===== config.mk =====
export PLATFORM = ihp-sg13g2
export DESIGN_NAME = fetch_unit_flat
export DESIGN_NICKNAME = d
export VERILOG_FILES = /design/src/rtl/fetch_pkg.sv /design/src/rtl/fetch_unit_if.sv /design/src/rtl/adder_32_bit.sv /design/src/rtl/fetch_unit_ifid_pipe_reg.sv /design/src/rtl/fetch_unit.sv /design/src/flat_wrapper.sv
export SDC_FILE = /design/constraint.sdc
export NUM_CORES = 1
export LEC_CHECK = 0
export BUFFER_PORTS_ARGS = -buffer_cell sg13g2_buf_4
export CAP_MARGIN = 5
export CORE_MARGIN = 20
export CORE_UTILIZATION = 53
export DETAILED_ROUTE_END_ITERATION = 16
export PLACE_DENSITY = 0.86
export RECOVER_POWER = 100
export SLEW_MARGIN = 20
export SYNTH_ARGS = -nofsm -noshare
export SYNTH_HDL_FRONTEND = slang
export SYNTH_SLANG_ARGS = --single-unit
export TNS_END_PERCENT = 5

===== constraint.sdc =====
create_clock -name clk -period 2.5 [get_ports clk]
set_input_delay 0.375 -clock clk [delete_from_list [all_inputs] [get_ports clk]]
set_output_delay 0.375 -clock clk [all_outputs]
set_load 0.05 [all_outputs]

===== src/rtl/fetch_pkg.sv =====
// Shared types and constants for the instruction-fetch stage.
package fetch_pkg;

    typedef enum logic [1:0] {
        BOOT = 2'b00,
        RUN  = 2'b01,
        HALT = 2'b10
    } state_t;

    // Source selected for the next program counter.
    typedef enum logic [1:0] {
        SEL_HOLD   = 2'b00,
        SEL_SEQ    = 2'b01,
        SEL_BRANCH = 2'b10,
        SEL_JUMP   = 2'b11
    } pc_sel_t;

    localparam logic [31:0] PC_INC           = 32'd4;
    localparam logic [31:0] NOP_WORD_DEFAULT = 32'h0000_0000;

    // Word-granular signed branch immediate turned into a byte offset.
    function automatic logic [31:0] branch_offset(input logic [15:0] imm);
        return {{14{imm[15]}}, imm, 2'b00};
    endfunction

endpackage


===== src/rtl/fetch_unit_if.sv =====
// Fetch-stage bus: ID-stage controls, ROM address/data and IF/ID register outputs.
interface fetch_unit_if;

    logic        stall_i;
    logic        branch_taken_i;
    logic [15:0] branch_imm_i;
    logic        jump_i;
    logic [25:0] jump_target_i;
    logic [31:0] rom_data_i;
    logic [31:0] pc_addr_o;
    logic        cs_rom_o;
    logic [31:0] ifid_instr_o;
    logic [31:0] ifid_pc_plus4_o;
    logic        ifid_valid_o;
    logic        fetch_fault_o;

    modport master (
        output stall_i, branch_taken_i, branch_imm_i, jump_i, jump_target_i, rom_data_i,
        input  pc_addr_o, cs_rom_o, ifid_instr_o, ifid_pc_plus4_o, ifid_valid_o, fetch_fault_o
    );

    modport slave (
        input  stall_i, branch_taken_i, branch_imm_i, jump_i, jump_target_i, rom_data_i,
        output pc_addr_o, cs_rom_o, ifid_instr_o, ifid_pc_plus4_o, ifid_valid_o, fetch_fault_o
    );

endinterface


===== src/rtl/adder_32_bit.sv =====
// Plain 32-bit modular adder.
module adder_32_bit (
    input  logic [31:0] a,
    input  logic [31:0] b,
    output logic [31:0] sum
);

    assign sum = a + b;

endmodule


===== src/rtl/fetch_unit_ifid_pipe_reg.sv =====
// IF/ID pipeline register: bubble overrides load, otherwise contents hold.
module ifid_pipe_reg #(
    parameter logic [31:0] NOP_WORD = 32'h0000_0000
) (
    input  logic        clk,
    input  logic        rst_n,
    input  logic        hold,
    input  logic        bubble,
    input  logic        load,
    input  logic [31:0] next_instr,
    input  logic [31:0] next_pc_plus4,
    output logic [31:0] instr,
    output logic [31:0] pc_plus4,
    output logic        valid
);

    always_ff @(posedge clk or negedge rst_n) begin
        if (!rst_n) begin
            instr    <= NOP_WORD;
            pc_plus4 <= '0;
            valid    <= 1'b0;
        end else if (bubble) begin
            instr    <= NOP_WORD;
            pc_plus4 <= '0;
            valid    <= 1'b0;
        end else if (load && !hold) begin
            instr    <= next_instr;
            pc_plus4 <= next_pc_plus4;
            valid    <= 1'b1;
        end
    end

endmodule


===== src/rtl/fetch_unit.sv =====
// Program counter and fetch control in front of a combinational instruction ROM.
module fetch_unit
    import fetch_pkg::*;
#(
    parameter logic [31:0] RESET_PC  = 32'h0000_0000,
    parameter int unsigned ROM_DEPTH = 256,
    parameter logic [31:0] NOP_WORD  = NOP_WORD_DEFAULT
) (
    input  logic         clk,
    input  logic         rst_n,
    fetch_unit_if.slave  bus
);

    localparam logic [31:0] PC_LAST = 32'(ROM_DEPTH - 4);

    state_t      state;
    state_t      state_next;
    pc_sel_t     pc_sel;
    logic [31:0] pc;
    logic [31:0] pc_next;
    logic [31:0] pc_plus4;
    logic [31:0] branch_target;
    logic [31:0] jump_target;
    logic        bad;
    logic        cs_rom;
    logic        ifid_hold;
    logic        ifid_bubble;
    logic        ifid_load;
    logic        fault;
    logic        fault_set;
    logic [31:0] ifid_instr;
    logic [31:0] ifid_pc_plus4;
    logic        ifid_valid;

    adder_32_bit u_pc_inc (
        .a   (pc),
        .b   (PC_INC),
        .sum (pc_plus4)
    );

    // Branch offset is relative to the pc+4 of the branch sitting in IF/ID.
    adder_32_bit u_branch_add (
        .a   (ifid_pc_plus4),
        .b   (branch_offset(bus.branch_imm_i)),
        .sum (branch_target)
    );

    assign jump_target = {ifid_pc_plus4[31:28], bus.jump_target_i, 2'b00};
    assign bad         = (pc[1:0] != 2'b00) || (pc > PC_LAST);

    always_ff @(posedge clk or negedge rst_n) begin
        if (!rst_n) begin
            state <= BOOT;
        end else begin
            state <= state_next;
        end
    end

    always_comb begin
        state_next = state;
        unique case (state)
            BOOT:    state_next = RUN;
            RUN:     state_next = bad ? HALT : RUN;
            HALT:    state_next = HALT;
            default: state_next = HALT;
        endcase
    end

    // Redirect beats stall; branch beats jump.
    always_comb begin
        cs_rom      = 1'b0;
        pc_sel      = SEL_HOLD;
        ifid_hold   = 1'b1;
        ifid_bubble = 1'b0;
        ifid_load   = 1'b0;
        fault_set   = 1'b0;
        unique case (state)
            BOOT: begin
            end
            RUN: begin
                if (bad) begin
                    ifid_hold   = 1'b0;
                    ifid_bubble = 1'b1;
                    fault_set   = 1'b1;
                end else begin
                    cs_rom = 1'b1;
                    if (bus.branch_taken_i) begin
                        pc_sel      = SEL_BRANCH;
                        ifid_hold   = 1'b0;
                        ifid_bubble = 1'b1;
                    end else if (bus.jump_i) begin
                        pc_sel      = SEL_JUMP;
                        ifid_hold   = 1'b0;
                        ifid_bubble = 1'b1;
                    end else if (!bus.stall_i) begin
                        pc_sel    = SEL_SEQ;
                        ifid_hold = 1'b0;
                        ifid_load = 1'b1;
                    end
                end
            end
            HALT: begin
                ifid_hold   = 1'b0;
                ifid_bubble = 1'b1;
            end
            default: begin
            end
        endcase
    end

    always_comb begin
        pc_next = pc;
        unique case (pc_sel)
            SEL_HOLD:   pc_next = pc;
            SEL_SEQ:    pc_next = pc_plus4;
            SEL_BRANCH: pc_next = branch_target;
            SEL_JUMP:   pc_next = jump_target;
            default:    pc_next = pc;
        endcase
    end

    always_ff @(posedge clk or negedge rst_n) begin
        if (!rst_n) begin
            pc    <= RESET_PC;
            fault <= 1'b0;
        end else begin
            pc <= pc_next;
            if (fault_set) begin
                fault <= 1'b1;
            end
        end
    end

    ifid_pipe_reg #(
        .NOP_WORD (NOP_WORD)
    ) u_ifid (
        .clk           (clk),
        .rst_n         (rst_n),
        .hold          (ifid_hold),
        .bubble        (ifid_bubble),
        .load          (ifid_load),
        .next_instr    (bus.rom_data_i),
        .next_pc_plus4 (pc_plus4),
        .instr         (ifid_instr),
        .pc_plus4      (ifid_pc_plus4),
        .valid         (ifid_valid)
    );

    assign bus.pc_addr_o       = pc;
    assign bus.cs_rom_o        = cs_rom;
    assign bus.ifid_instr_o    = ifid_instr;
    assign bus.ifid_pc_plus4_o = ifid_pc_plus4;
    assign bus.ifid_valid_o    = ifid_valid;
    assign bus.fetch_fault_o   = fault;

endmodule


===== src/flat_wrapper.sv =====
// flat-port wrapper written by rule: the top's interface ports become plain ports
module fetch_unit_flat import fetch_pkg::*;
#(
    parameter logic [31:0] RESET_PC  = 32'h0000_0000,
    parameter int unsigned ROM_DEPTH = 256,
    parameter logic [31:0] NOP_WORD  = NOP_WORD_DEFAULT
)
  (clk, rst_n, bus_stall_i, bus_branch_taken_i, bus_branch_imm_i, bus_jump_i, bus_jump_target_i, bus_rom_data_i, bus_pc_addr_o, bus_cs_rom_o, bus_ifid_instr_o, bus_ifid_pc_plus4_o, bus_ifid_valid_o, bus_fetch_fault_o);
  fetch_unit_if bus_i ();
  input  logic clk;
  input  logic rst_n;
  input wire logic [$bits(bus_i.stall_i)-1:0] bus_stall_i;
  input wire logic [$bits(bus_i.branch_taken_i)-1:0] bus_branch_taken_i;
  input wire logic [$bits(bus_i.branch_imm_i)-1:0] bus_branch_imm_i;
  input wire logic [$bits(bus_i.jump_i)-1:0] bus_jump_i;
  input wire logic [$bits(bus_i.jump_target_i)-1:0] bus_jump_target_i;
  input wire logic [$bits(bus_i.rom_data_i)-1:0] bus_rom_data_i;
  output wire logic [$bits(bus_i.pc_addr_o)-1:0] bus_pc_addr_o;
  output wire logic [$bits(bus_i.cs_rom_o)-1:0] bus_cs_rom_o;
  output wire logic [$bits(bus_i.ifid_instr_o)-1:0] bus_ifid_instr_o;
  output wire logic [$bits(bus_i.ifid_pc_plus4_o)-1:0] bus_ifid_pc_plus4_o;
  output wire logic [$bits(bus_i.ifid_valid_o)-1:0] bus_ifid_valid_o;
  output wire logic [$bits(bus_i.fetch_fault_o)-1:0] bus_fetch_fault_o;
  assign bus_i.stall_i = bus_stall_i;
  assign bus_i.branch_taken_i = bus_branch_taken_i;
  assign bus_i.branch_imm_i = bus_branch_imm_i;
  assign bus_i.jump_i = bus_jump_i;
  assign bus_i.jump_target_i = bus_jump_target_i;
  assign bus_i.rom_data_i = bus_rom_data_i;
  assign bus_pc_addr_o = bus_i.pc_addr_o;
  assign bus_cs_rom_o = bus_i.cs_rom_o;
  assign bus_ifid_instr_o = bus_i.ifid_instr_o;
  assign bus_ifid_pc_plus4_o = bus_i.ifid_pc_plus4_o;
  assign bus_ifid_valid_o = bus_i.ifid_valid_o;
  assign bus_fetch_fault_o = bus_i.fetch_fault_o;
  fetch_unit #(.RESET_PC(RESET_PC), .ROM_DEPTH(ROM_DEPTH), .NOP_WORD(NOP_WORD)) u_core (.clk(clk), .rst_n(rst_n), .bus(bus_i));
endmodule

==> results of run 1 <==
==> metal layers <==
metal | part of all wire | routed length [um] | vias up | track usage
Metal5 | 0.0022 | 57 | - | 0
Metal4 | 0.061 | 1560 | 9 | 0.00339
Metal3 | 0.39 | 9850 | 265 | 0.152
Metal2 | 0.55 | 13900 | 2554 | 0.308
Metal1 | - | - | 2568 | -
==> how the worst max path moves through the flow <==
stage,cells after the start,start,endpoint
final,9,u_core.u_ifid.pc_plus4[3],u_core.bus.pc_addr_o[18]
after global routing,10,u_core.bus.pc_addr_o[14],u_core.u_ifid.instr[6]
after CTS,9,u_core.u_ifid.pc_plus4[3],u_core.bus.pc_addr_o[18]
after detailed placement,10,bus_branch_imm_i[1],u_core.bus.pc_addr_o[18]
after global placement,10,bus_branch_imm_i[1],u_core.bus.pc_addr_o[20]
after floorplan,12,u_core.u_ifid.pc_plus4[3],u_core.bus.pc_addr_o[24]
==> report_power, final <==
group | total [uW] | switching, uW | internal [uW]
clock | 915 | 417 | 498
sequential | 2160 | 8.09 | 2150
combinational | 191 | 96.5 | 94.7
total | 3270 | 521 | 2740
==> state kept, by name, summed over array words and instances (netlist names) <==
| register | cells |
|---|---|
| u_core.bus.pc_addr_o | 32 |
| u_core.u_ifid.instr | 32 |
| u_core.u_ifid.pc_plus4 | 32 |
| u_core.state | 2 |
| u_core.bus.fetch_fault_o | 1 |
| u_core.u_ifid.valid | 1 |
==> worst max-delay path: stages (launching register included) <==
cell and delay [ns]:
dfrbpq_1 0.26, a22oi_1 0.13, o21ai_1 0.18, a21oi_1 0.14, a221oi_1 0.24, o21ai_1 0.23, a221oi_1 0.46, mux2_1 0.26
xnor2_1 0.10, o21ai_1 0.09
==> final cells by class <==
cell class                      count  area share
Clock buffer                       17      0.0325
Clock inverter                     12     0.00542
Inverter                           55      0.0248
Multi-Input combinational cell    412       0.352
Sequential cell                   100       0.406
Timing Repair Buffer              220       0.179
==> per-stage QoR <==
stage	power [uW]	instance area [um^2]	instances	hold slack [ns]
floorplan	2260	9770	607	0.282
global placement	2370	12300	787	0.278
detailed placement	2380	12300	787	0.285
CTS	3280	12800	816	0.196
global route	3340	12100	816	0.183
finish	3270	12100	816	0.212
==> cells in the mapped netlist <==
cell,instances,share of area
dfrbpq_1,100,0.50
inv_1,55,0.031
a22oi_1,48,0.053
o21ai_1,46,0.043
and2_1,43,0.040
nand2_1,37,0.027
nor2_1,37,0.027
a21oi_1,36,0.033
buf_1,34,0.025
xnor2_1,29,0.043
a221oi_1,15,0.022
xor2_1,15,0.022
a21o_1,14,0.018
nand3_1,14,0.013
nor4_1,11,0.012
nand2b_1,8,0.0074
nor2b_1,8,0.0074
or2_1,8,0.0074
mux2_1,7,0.013
nor3_1,7,0.0065
and3_1,6,0.0078
nand3b_1,5,0.0065
or3_1,5,0.0065
buf_2,4,0.0037
nand4_1,4,0.0045
a21oi_2,2,0.0030
and4_1,2,0.0030
buf_4,2,0.0030
nand2_2,1,0.0011
nand2b_2,1,0.0015
nor2_2,1,0.0011
nor2b_2,1,0.0013
nor4_2,1,0.0022
==> cell usage in the layout (no fill, tap or decap), types with 29 or more instances in the layout <==
cell type  synthesis  layout
a22oi_1           48      48
nor2_1            37      38
a21oi_1           36      37
inv_1             55      67
nand2_1           37      37
buf_4              2      78
buf_1             34     142
xnor2_1           29      29
and2_1            43      43
o21ai_1           46      46
dfrbpq_1         100     100
==> cell families (layout without fill, tap and decap cells) <==
| logic type | after synthesis | after routing | share of synthesized area |
|---|---|---|---|
| and+or+nand+nor | 200 | 200 | 0.184 |
| AOI/OAI and AO/OA | 161 | 161 | 0.173 |
| DFF | 100 | 100 | 0.502 |
| buffers and inverters | 95 | 304 | 0.0626 |
| xor gates and xnor gates | 44 | 44 | 0.0654 |
| muxes | 7 | 7 | 0.0130 |
==> flow_metrics.env, run 1 <==
export IMPL_status="finished, violations left"
export IMPL_violations="max-fanout violations"
export IMPL_endpoint_kind="flop"
export IMPL_setup_worst_path_start_class="flop"
export IMPL_cts_tree="built"
export IMPL_multi_input_area_um2=4250
export IMPL_hold_violations=0
export IMPL_nNetsFinal=885
export IMPL_path_class="reg -> reg"
export IMPL_clock_skew_ns=0.00510
export IMPL_tapcell_inserted=0
export IMPL_grt_usage=0.111
export IMPL_cts_setup_buffers=0
export IMPL_drc=0
export IMPL_min_to="u_core.u_ifid.instr[24]"
export IMPL_r2r_end="u_core.bus.pc_addr_o[18]"
export IMPL_die_y_um=176
export IMPL_preCtsSetupSlack_ns=0.183
export IMPL_hold_path_cell_count=3
export IMPL_area_growth_pct=23.4
export IMPL_yosysSeqAreaShare=0.502
export IMPL_ys_seq_elements=100
export IMPL_cap_viol_max_count=0
export IMPL_reg2reg_depth=9
export IMPL_ys_types=33
export IMPL_cts_resized_gates=0
export IMPL_die_area_um2=30900
export IMPL_reg2reg_slack_ns=0.28
export IMPL_worst_path_max_fanout=7
export IMPL_vdd_ir_drop_max_mv=4.92
export IMPL_core_area_um2=17900
export IMPL_initial_core_util=0.545
export IMPL_grt_setup_unrepaired="no"
export IMPL_dp_hpwl_um=20800
export IMPL_via_per_inst=6.61
export IMPL_fp_row_count=35
export IMPL_grt_pass1_wl_um=38500
export IMPL_antenna_found_initial=0
export IMPL_fillers=857
export IMPL_r2r_start="u_core.u_ifid.pc_plus4[3]"
export IMPL_h_tree_depth=4
export IMPL_root_buffer="buf_4"
export IMPL_finalSetupViolations=0
export IMPL_drtIter0Drc=364
export IMPL_vias=5396
export IMPL_ant_nets=0
export IMPL_drt_first_pass_iters=5
export IMPL_wl_per_cell_um=31.1
export IMPL_routed_wl_um=25400
export IMPL_syn_area_um2=9770
export IMPL_slew_viol_final=0
export IMPL_hold_buffers=0
export IMPL_grt_pass1_vias=5287
export IMPL_worstPathArrival_ns=2.43
export IMPL_gp_congestion=0.517
export IMPL_yosys_warnings=1
export IMPL_p_per_area_nw_per_um2=271
export IMPL_syn_avg_cell_area_um2=16.1
export IMPL_hold_start="bus_rom_data_i[24]"
export IMPL_clk_pin_slew_ns=0.04
export IMPL_design_portCount=178
export IMPL_leakagePower_uw=0.442
export IMPL_grt_overflow_total=0
export IMPL_required_ns=2.71
export IMPL_timing_final_crit_share=0.890
export IMPL_drv_fanout=1
export IMPL_cts_max_path_buffers=2
export IMPL_finish_utilization=0.673
export IMPL_synth_fp_nets=686
export IMPL_tightest_slew_ns=0.482
export IMPL_clock_latency_ns=0.34
export IMPL_min_period_ns=2.22
export IMPL_io_buffers=177
export IMPL_fin_ws_ns=0.276
export IMPL_cts_made_buffers=17
export IMPL_hp_class="in -> reg"
export IMPL_tns_ns=0
export IMPL_relSlewSlack=0.808
export IMPL_drive_above_1_share=0.121
export IMPL_fmax_mhz=450
export IMPL_cts_sinks=100
export IMPL_grt_start_max_net_pins=17
export IMPL_syn_inst=607
export IMPL_die_x_um=176
export IMPL_seq_area_um2=4900
export IMPL_insertedDiodeCount=0
Power figures use the tool's default switching activity.
==> run 2: changes to the inputs <==
- CORE_UTILIZATION: 53 -> 58
- PLACE_DENSITY: 0.86 -> 0.87
- SYNTH_HIERARCHICAL: default -> 1
==> run 2 against run 1 <==
  * Critical path type unchanged
  * Critical endpoint is now u_core/bus.pc_addr_o[31]
  * Wire length rose by 43%
  * The run still ends with max-fanout violations unresolved
  * Synthesized area rose by 54%
  * Clock-buffer cell count did not move
  * First-iteration DRC count rose by 34%
  * Total power rose by 35%
  * Critical path depth rose by 10
  * Via count rose by 60%
  * Worst hold slack improved by 0.076 ns
  * Register-to-register slack got worse by 0.18 ns
==> flow_metrics.env, run 2 <==
export IMPL_initial_core_util=0.605
export IMPL_nNetsFinal=1600
export IMPL_io_buffers=177
export IMPL_drive_above_1_share=0.133
export IMPL_violations="max-fanout violations"
export IMPL_cp_cell_sequence="nand2_1, o21ai_1, a21oi_2, a221oi_1, buf_1, a221oi_1, a21oi_1, or4_1, o21ai_1, a22oi_1, nor3_2, a221oi_1, nor3_2, a21oi_2, xnor2_1, inv_1, nor3_2, nor4_2, a22oi_1"
export IMPL_h_tree_depth=4
export IMPL_syn_inst=1074
export IMPL_grt_pass1_wl_um=54800
export IMPL_post_route_cell_area_um2=19800
export IMPL_ys_types=34
export IMPL_vias=8646
export IMPL_syn_avg_cell_area_um2=14.0
export IMPL_grt_pass1_vias=8239
export IMPL_fp_row_count=41
export IMPL_leakagePower_uw=0.457
export IMPL_wl_metal4_um=1990
export IMPL_finalSetupViolations=0
export IMPL_drt_first_pass_iters=4
export IMPL_tightest_slew_ns=0.502
export IMPL_vdd_ir_drop_max_mv=3.90
export IMPL_die_y_um=201
export IMPL_cp_slowest_cell="dfrbpq_2"
export IMPL_clock_skew_ns=0.00450
export IMPL_ys_seq_elements=100
export IMPL_synthFlopType="dfrbpq_1"
export IMPL_synth_comb_area_leader="simple AND/OR/NAND/NOR gates"
export IMPL_endpoint_kind="flop"
export IMPL_dp_hpwl_um=28700
export IMPL_synthXorXnorAreaFrac=0.121
export IMPL_required_ns=2.67
export IMPL_grt_usage=0.117
export IMPL_p_per_area_nw_per_um2=223
export IMPL_hp_class="reg -> reg"
export IMPL_die_area_um2=40500
export IMPL_cts_sinks=100
export IMPL_design_power_total_uw=4420
export IMPL_syn_area_um2=15100
export IMPL_design_portCount=178
export IMPL_drv_fanout=1
export IMPL_clock_latency_ns=0.30
export IMPL_relSlewSlack=0.800
export IMPL_cts_max_path_buffers=2
export IMPL_ys_top_cells_by_count="nor2b_1 (144), inv_1 (103), dfrbpq_1 (100)"
export IMPL_timing_final_crit_share=0.962
export IMPL_tapcell_inserted=0
export IMPL_grt_setup_unrepaired="yes"
export IMPL_ant_nets=0
export IMPL_preCtsSetupSlack_ns=-0.207
export IMPL_area_growth_pct=31.3
export IMPL_wl_per_cell_um=23.8
export IMPL_insertedDiodeCount=0
export IMPL_synthMuxAreaShare=0.0770
export IMPL_yosys_warnings=7
export IMPL_metal3_length_um=14500
export IMPL_synthTopCellsByArea="dfrbpq_1 (32%), nor2b_1 (8.7%), mux2_1 (7.7%)"
export IMPL_yosysMostFrequentCell="nor2b_1"
export IMPL_fin_ws_ns=0.0960
export IMPL_via_per_inst=5.65
export IMPL_layout_commonest_cell="buf_1"
export IMPL_synth_compound_area_frac=0.143
export IMPL_die_x_um=201
export IMPL_synth_top_cell_area_share=0.325
export IMPL_routed_wl_um=36400
export IMPL_cap_viol_max_count=0
export IMPL_placed_cell_area_um2=19000
export IMPL_wl_metal2_um=19900
export IMPL_hold_violations=0
export IMPL_root_buffer="buf_8"
export IMPL_drtIter0Drc=488
export IMPL_drc=0
export IMPL_grt_overflow_total=0
export IMPL_holdWs_ns=0.289
export IMPL_fillers=1082
export IMPL_worst_path_max_fanout=5
export IMPL_slew_viol_final=0
export IMPL_core_area_um2=24900
export IMPL_crit_path_max_incr_delay_ns=0.20
export IMPL_fmax_mhz=416
export IMPL_synth_top_area_cell="dfrbpq_1"
export IMPL_status="finished, violations left"
export IMPL_gp_congestion=0.521
export IMPL_setup_worst_path_start_class="flop"
export IMPL_path_class="reg -> reg"
export IMPL_worstPathArrival_ns=2.58
export IMPL_yosysSeqAreaShare=0.325
export IMPL_grt_start_max_net_pins=17
export IMPL_antenna_found_initial=0
export IMPL_clk_pin_slew_ns=0.03
export IMPL_hold_buffers=0
export IMPL_yosys_area_share_simple=0.246
export IMPL_cts_tree="built"
export IMPL_cts_made_buffers=17
export IMPL_min_period_ns=2.40
export IMPL_final_cell_mix="buf_1 (197), nor2b_1 (143), tielo (138)"
==> run 2: changes by cell type in the layout (fill, tap and decap cells not counted), moves of 49 or more <==
| cell | previous run | this run |
|---|---|---|
| tielo | 0 | 138 |
| buf_4 | 78 | 130 |
| xnor2_1 | 29 | 78 |
| nor2b_1 | 9 | 143 |
| buf_1 | 142 | 197 |
| mux2_1 | 7 | 64 |
==> run 2: layout make-up <==
cell class | count | area, um^2 | area share
clock buffer | 17 | 749 | 0.0379
clock inverter | 12 | 65.3 | 0.00330
inverter | 103 | 561 | 0.0283
multi-input combinational | 815 | 8990 | 0.454
sequential | 100 | 4920 | 0.248
tie | 141 | 1020 | 0.0517
timing repair buffer | 343 | 3490 | 0.176
==> run 2: timing repair <==
item | CTS | global route
cloned | 0 | 0
setup buffers | 3 | 18
setup endpoints to repair | 1 | 10
endpoints found under the hold margin | 0 | 0
pin swaps | 4 | 30
resized for setup | 1 | 35
==> run 2: kinds of logic (layout without fill, tap and decap cells) <==
logic type,Yosys count,count (layout)
other,2,141
buffers and inverters,157,475
muxes,64,64
AOI/OAI and AO/OA,214,214
xor gates and xnor gates,126,126
and+or+nand+nor,411,411
DFF,100,100
==> run 2: per-layer routing <==
layer   track usage  vias to the layer above  part of all wire
Metal5            0                        -           0.00027
Metal4      0.00441                        2             0.055
Metal3        0.171                      360              0.40
Metal2        0.307                     3825              0.55
Metal1            -                     4459                 -
==> run 2: worst max-delay path, delay by kind of cell (launching register included) <==
family / cells / cell delay [ns]
flops: 1 / 0.20
buf+inv: 2 / 0.16
xor+xnor: 1 / 0.10
simple gates: 6 / 0.71
compound gates: 10 / 1.11
==> run 2: path summary, 6_finish.rpt <==
check / startpoint / to / slack (ns) / depth (start not counted)
worst max-delay path: u_core/bus.pc_addr_o[2] / u_core/bus.pc_addr_o[31] / 0.1 / 19
worst min-delay path: u_core/bus.fetch_fault_o / u_core/bus.fetch_fault_o / 0.29 / 1
worst max register to register: u_core/bus.pc_addr_o[2] / u_core/bus.pc_addr_o[31] / 0.1 / 19
worst min register to register: u_core/bus.fetch_fault_o / u_core/bus.fetch_fault_o / 0.29 / 1
max in group asynchronous: rst_n / u_core/bus.pc_addr_o[19] / 1.42 / 4
min in group asynchronous: rst_n / u_core/bus.pc_addr_o[2] / 0.50 / 2
==> run 2: report_power, final <==
part / total, uW / switching, uW / internal (uW)
clock: 1480 / 507 / 973
combinational: 737 / 396 / 340
sequential: 2200 / 31.1 / 2170
total: 4420 / 935 / 3490
==> run 2: per-stage QoR <==
| stage | TNS (ns) | instances | utilization |
|---|---|---|---|
| 4_1_cts | 0 | 1513 | 0.797 |
| 3_5_place_dp | -0.648 | 1481 | 0.763 |
| 3_3_place_gp | -0.0418 | 1481 | 0.763 |
| 6_report | 0 | 1531 | 0.794 |
| 2_1_floorplan | 0 | 1213 | - |
| 5_1_grt | -0.568 | 1531 | 0.794 |
==> run 3: changes to the inputs <==
- PLACE_DENSITY: 0.87 -> 0.81
==> run 3 against run 2 <==
  * The flow still finishes with violations (max-fanout violations)
  * Sequential power about the same
  * Critical endpoint is now u_core/u_ifid/pc_plus4[31]
  * Largest cell class unchanged
  * Non-clock buffer count shrank 10
  * Global-route usage decreased by 0.14 points
==> flow_metrics.env, run 3 (same netlist as run 2, synthesis figures left out) <==
export IMPL_relSlewSlack=0.748
export IMPL_timing_final_crit_share=0.982
export IMPL_cts_tree="built"
export IMPL_die_x_um=201
export IMPL_final_cell_mix="buf_1 (214), nor2b_1 (144), tielo (138)"
export IMPL_finish_utilization=0.781
export IMPL_cts_max_path_buffers=2
export IMPL_nNetsFinal=1590
export IMPL_dp_hpwl_um=28600
export IMPL_min_period_ns=2.46
export IMPL_initial_core_util=0.605
export IMPL_path_class="reg -> reg"
export IMPL_wl_per_cell_um=23.2
export IMPL_slew_viol_final=0
export IMPL_antenna_found_initial=0
export IMPL_fp_row_count=41
export IMPL_drtIter0Drc=460
export IMPL_hold_violations=0
export IMPL_drt_first_pass_iters=5
export IMPL_tightest_slew_ns=0.631
export IMPL_die_area_um2=40500
export IMPL_insertedDiodeCount=0
export IMPL_clk_pin_slew_ns=0.03
export IMPL_grt_pass1_wl_um=54000
export IMPL_gp_congestion=0.522
export IMPL_die_y_um=201
export IMPL_worst_path_max_fanout=3
export IMPL_fmax_mhz=407
export IMPL_core_area_um2=24900
export IMPL_p_per_area_nw_per_um2=225
export IMPL_routed_wl_um=35300
export IMPL_clock_latency_ns=0.31
export IMPL_hp_class="reg -> reg"
export IMPL_via_per_inst=5.62
export IMPL_drc=0
export IMPL_status="finished, violations left"
export IMPL_vdd_ir_drop_max_mv=9.23
export IMPL_cts_sinks=100
export IMPL_grt_pass1_vias=8179
export IMPL_grt_setup_unrepaired="yes"
export IMPL_grt_usage=0.115
export IMPL_ant_nets=0
export IMPL_crit_family="compound AO/OA/AOI/OAI gates"
export IMPL_multi_input_area_um2=8910
export IMPL_layout_commonest_cell="buf_1"
export IMPL_cap_viol_max_count=0
export IMPL_cts_made_buffers=17
export IMPL_h_tree_depth=4
export IMPL_drv_fanout=1
export IMPL_preCtsSetupSlack_ns=-0.0922
export IMPL_post_route_cell_area_um2=19500
export IMPL_root_buffer="buf_8"
export IMPL_design_portCount=178
export IMPL_endpoint_kind="flop"
export IMPL_hold_buffers=0
export IMPL_drive_above_1_share=0.105
export IMPL_area_growth_pct=29.0
export IMPL_io_buffers=177
export IMPL_grt_overflow_total=0
export IMPL_seq_area_um2=4910
export IMPL_setup_worst_path_start_class="flop"
export IMPL_critPathBufInv=3
export IMPL_vias=8543
export IMPL_finalSetupViolations=0
export IMPL_placed_cell_area_um2=19000
export IMPL_crit_path_max_incr_delay_ns=0.22
export IMPL_grt_start_max_net_pins=17
export IMPL_cp_cell_sequence="nand2_1, o21ai_1, a21oi_2, a221oi_1, buf_1, a221oi_1, a21oi_1, or4_1, o21ai_1, a22oi_1, nor3_2, a221oi_1, nor3_1, a21oi_1, xnor2_1, buf_1, buf_1, nor2b_1, mux2_1"
export IMPL_holdWs_ns=0.285
export IMPL_cp_slowest_cell="or4_1"
export IMPL_reg2reg_slack_ns=0.04
export IMPL_tapcell_inserted=0
export IMPL_fin_ws_ns=0.0449
export IMPL_violations="max-fanout violations"
export IMPL_leakagePower_uw=0.457
export IMPL_fillers=1181
export IMPL_required_ns=2.69
export IMPL_clock_skew_ns=0.0135
export IMPL_worstPathArrival_ns=2.65
run 3: power breakdown:
part           switching (uW)  total (uW)  internal [uW]
registers                30.8        2200           2170
clock network             490        1460            973
logic                     385         719            333
run 3: metrics by stage:
| stage | cells | TNS, ns | total power (uW) |
|---|---|---|---|
| 2_1_floorplan | 1213 | 0 | 2660 |
| 6_report | 1521 | 0 | 4390 |
| 3_3_place_gp | 1483 | -0.00889 | 2910 |
| 3_5_place_dp | 1483 | -0.284 | 2920 |
| 4_1_cts | 1512 | 0 | 4390 |
| 5_1_grt | 1521 | -0.741 | 4530 |
run 3: repair_timing:
item / 4_1_cts / 5_1_grt
setup endpoints to repair: 0 / 9
setup buffers: 0 / 9
gates resized for setup: 0 / 18
run 3: worst paths after layout:
| kind | start | to | cells after the start |
|---|---|---|---|
| hold reg to reg | u_core/bus.fetch_fault_o | u_core/bus.fetch_fault_o | 1 |
| setup reg to reg | u_core/bus.pc_addr_o[2] | u_core/u_ifid/pc_plus4[31] | 19 |
| setup / recovery | u_core/bus.pc_addr_o[2] | u_core/u_ifid/pc_plus4[31] | 19 |
| max in group asynchronous | rst_n | u_core/u_ifid/pc_plus4[10] | 4 |
| hold / removal | u_core/bus.fetch_fault_o | u_core/bus.fetch_fault_o | 1 |
| min in group asynchronous | rst_n | u_core/bus.pc_addr_o[27] | 1 |
run 3: worst register-to-register path, delay by kind of cell (launching register included):
family          cells  stage delay (ns)
mux                 1             0.10
xor+xnor            1             0.12
flops               1             0.17
compound gates      9             1.05
buf+inv             3             0.27
simple gates        5             0.64
run 3: area by class of cell:
| class | count | area share |
|---|---|---|
| tie | 141 | 0.0526 |
| sequential | 100 | 0.252 |
| timing repair buffer | 333 | 0.166 |
| inverter | 103 | 0.0288 |
| clock buffer | 17 | 0.0385 |
| multi-input combinational | 815 | 0.458 |
| clock inverter | 12 | 0.00336 |
run 3: layer usage:
| metal | share of wire | track usage | vias to the layer above | wire, um |
|---|---|---|---|---|
| Metal4 | 0.048 | 0.00121 | 6 | 1700 |
| Metal2 | 0.54 | 0.300 | 3789 | 18900 |
| Metal3 | 0.41 | 0.174 | 306 | 14600 |
| Metal1 | - | - | 4442 | - |
| Metal5 | 0.0019 | 0 | - | 68 |
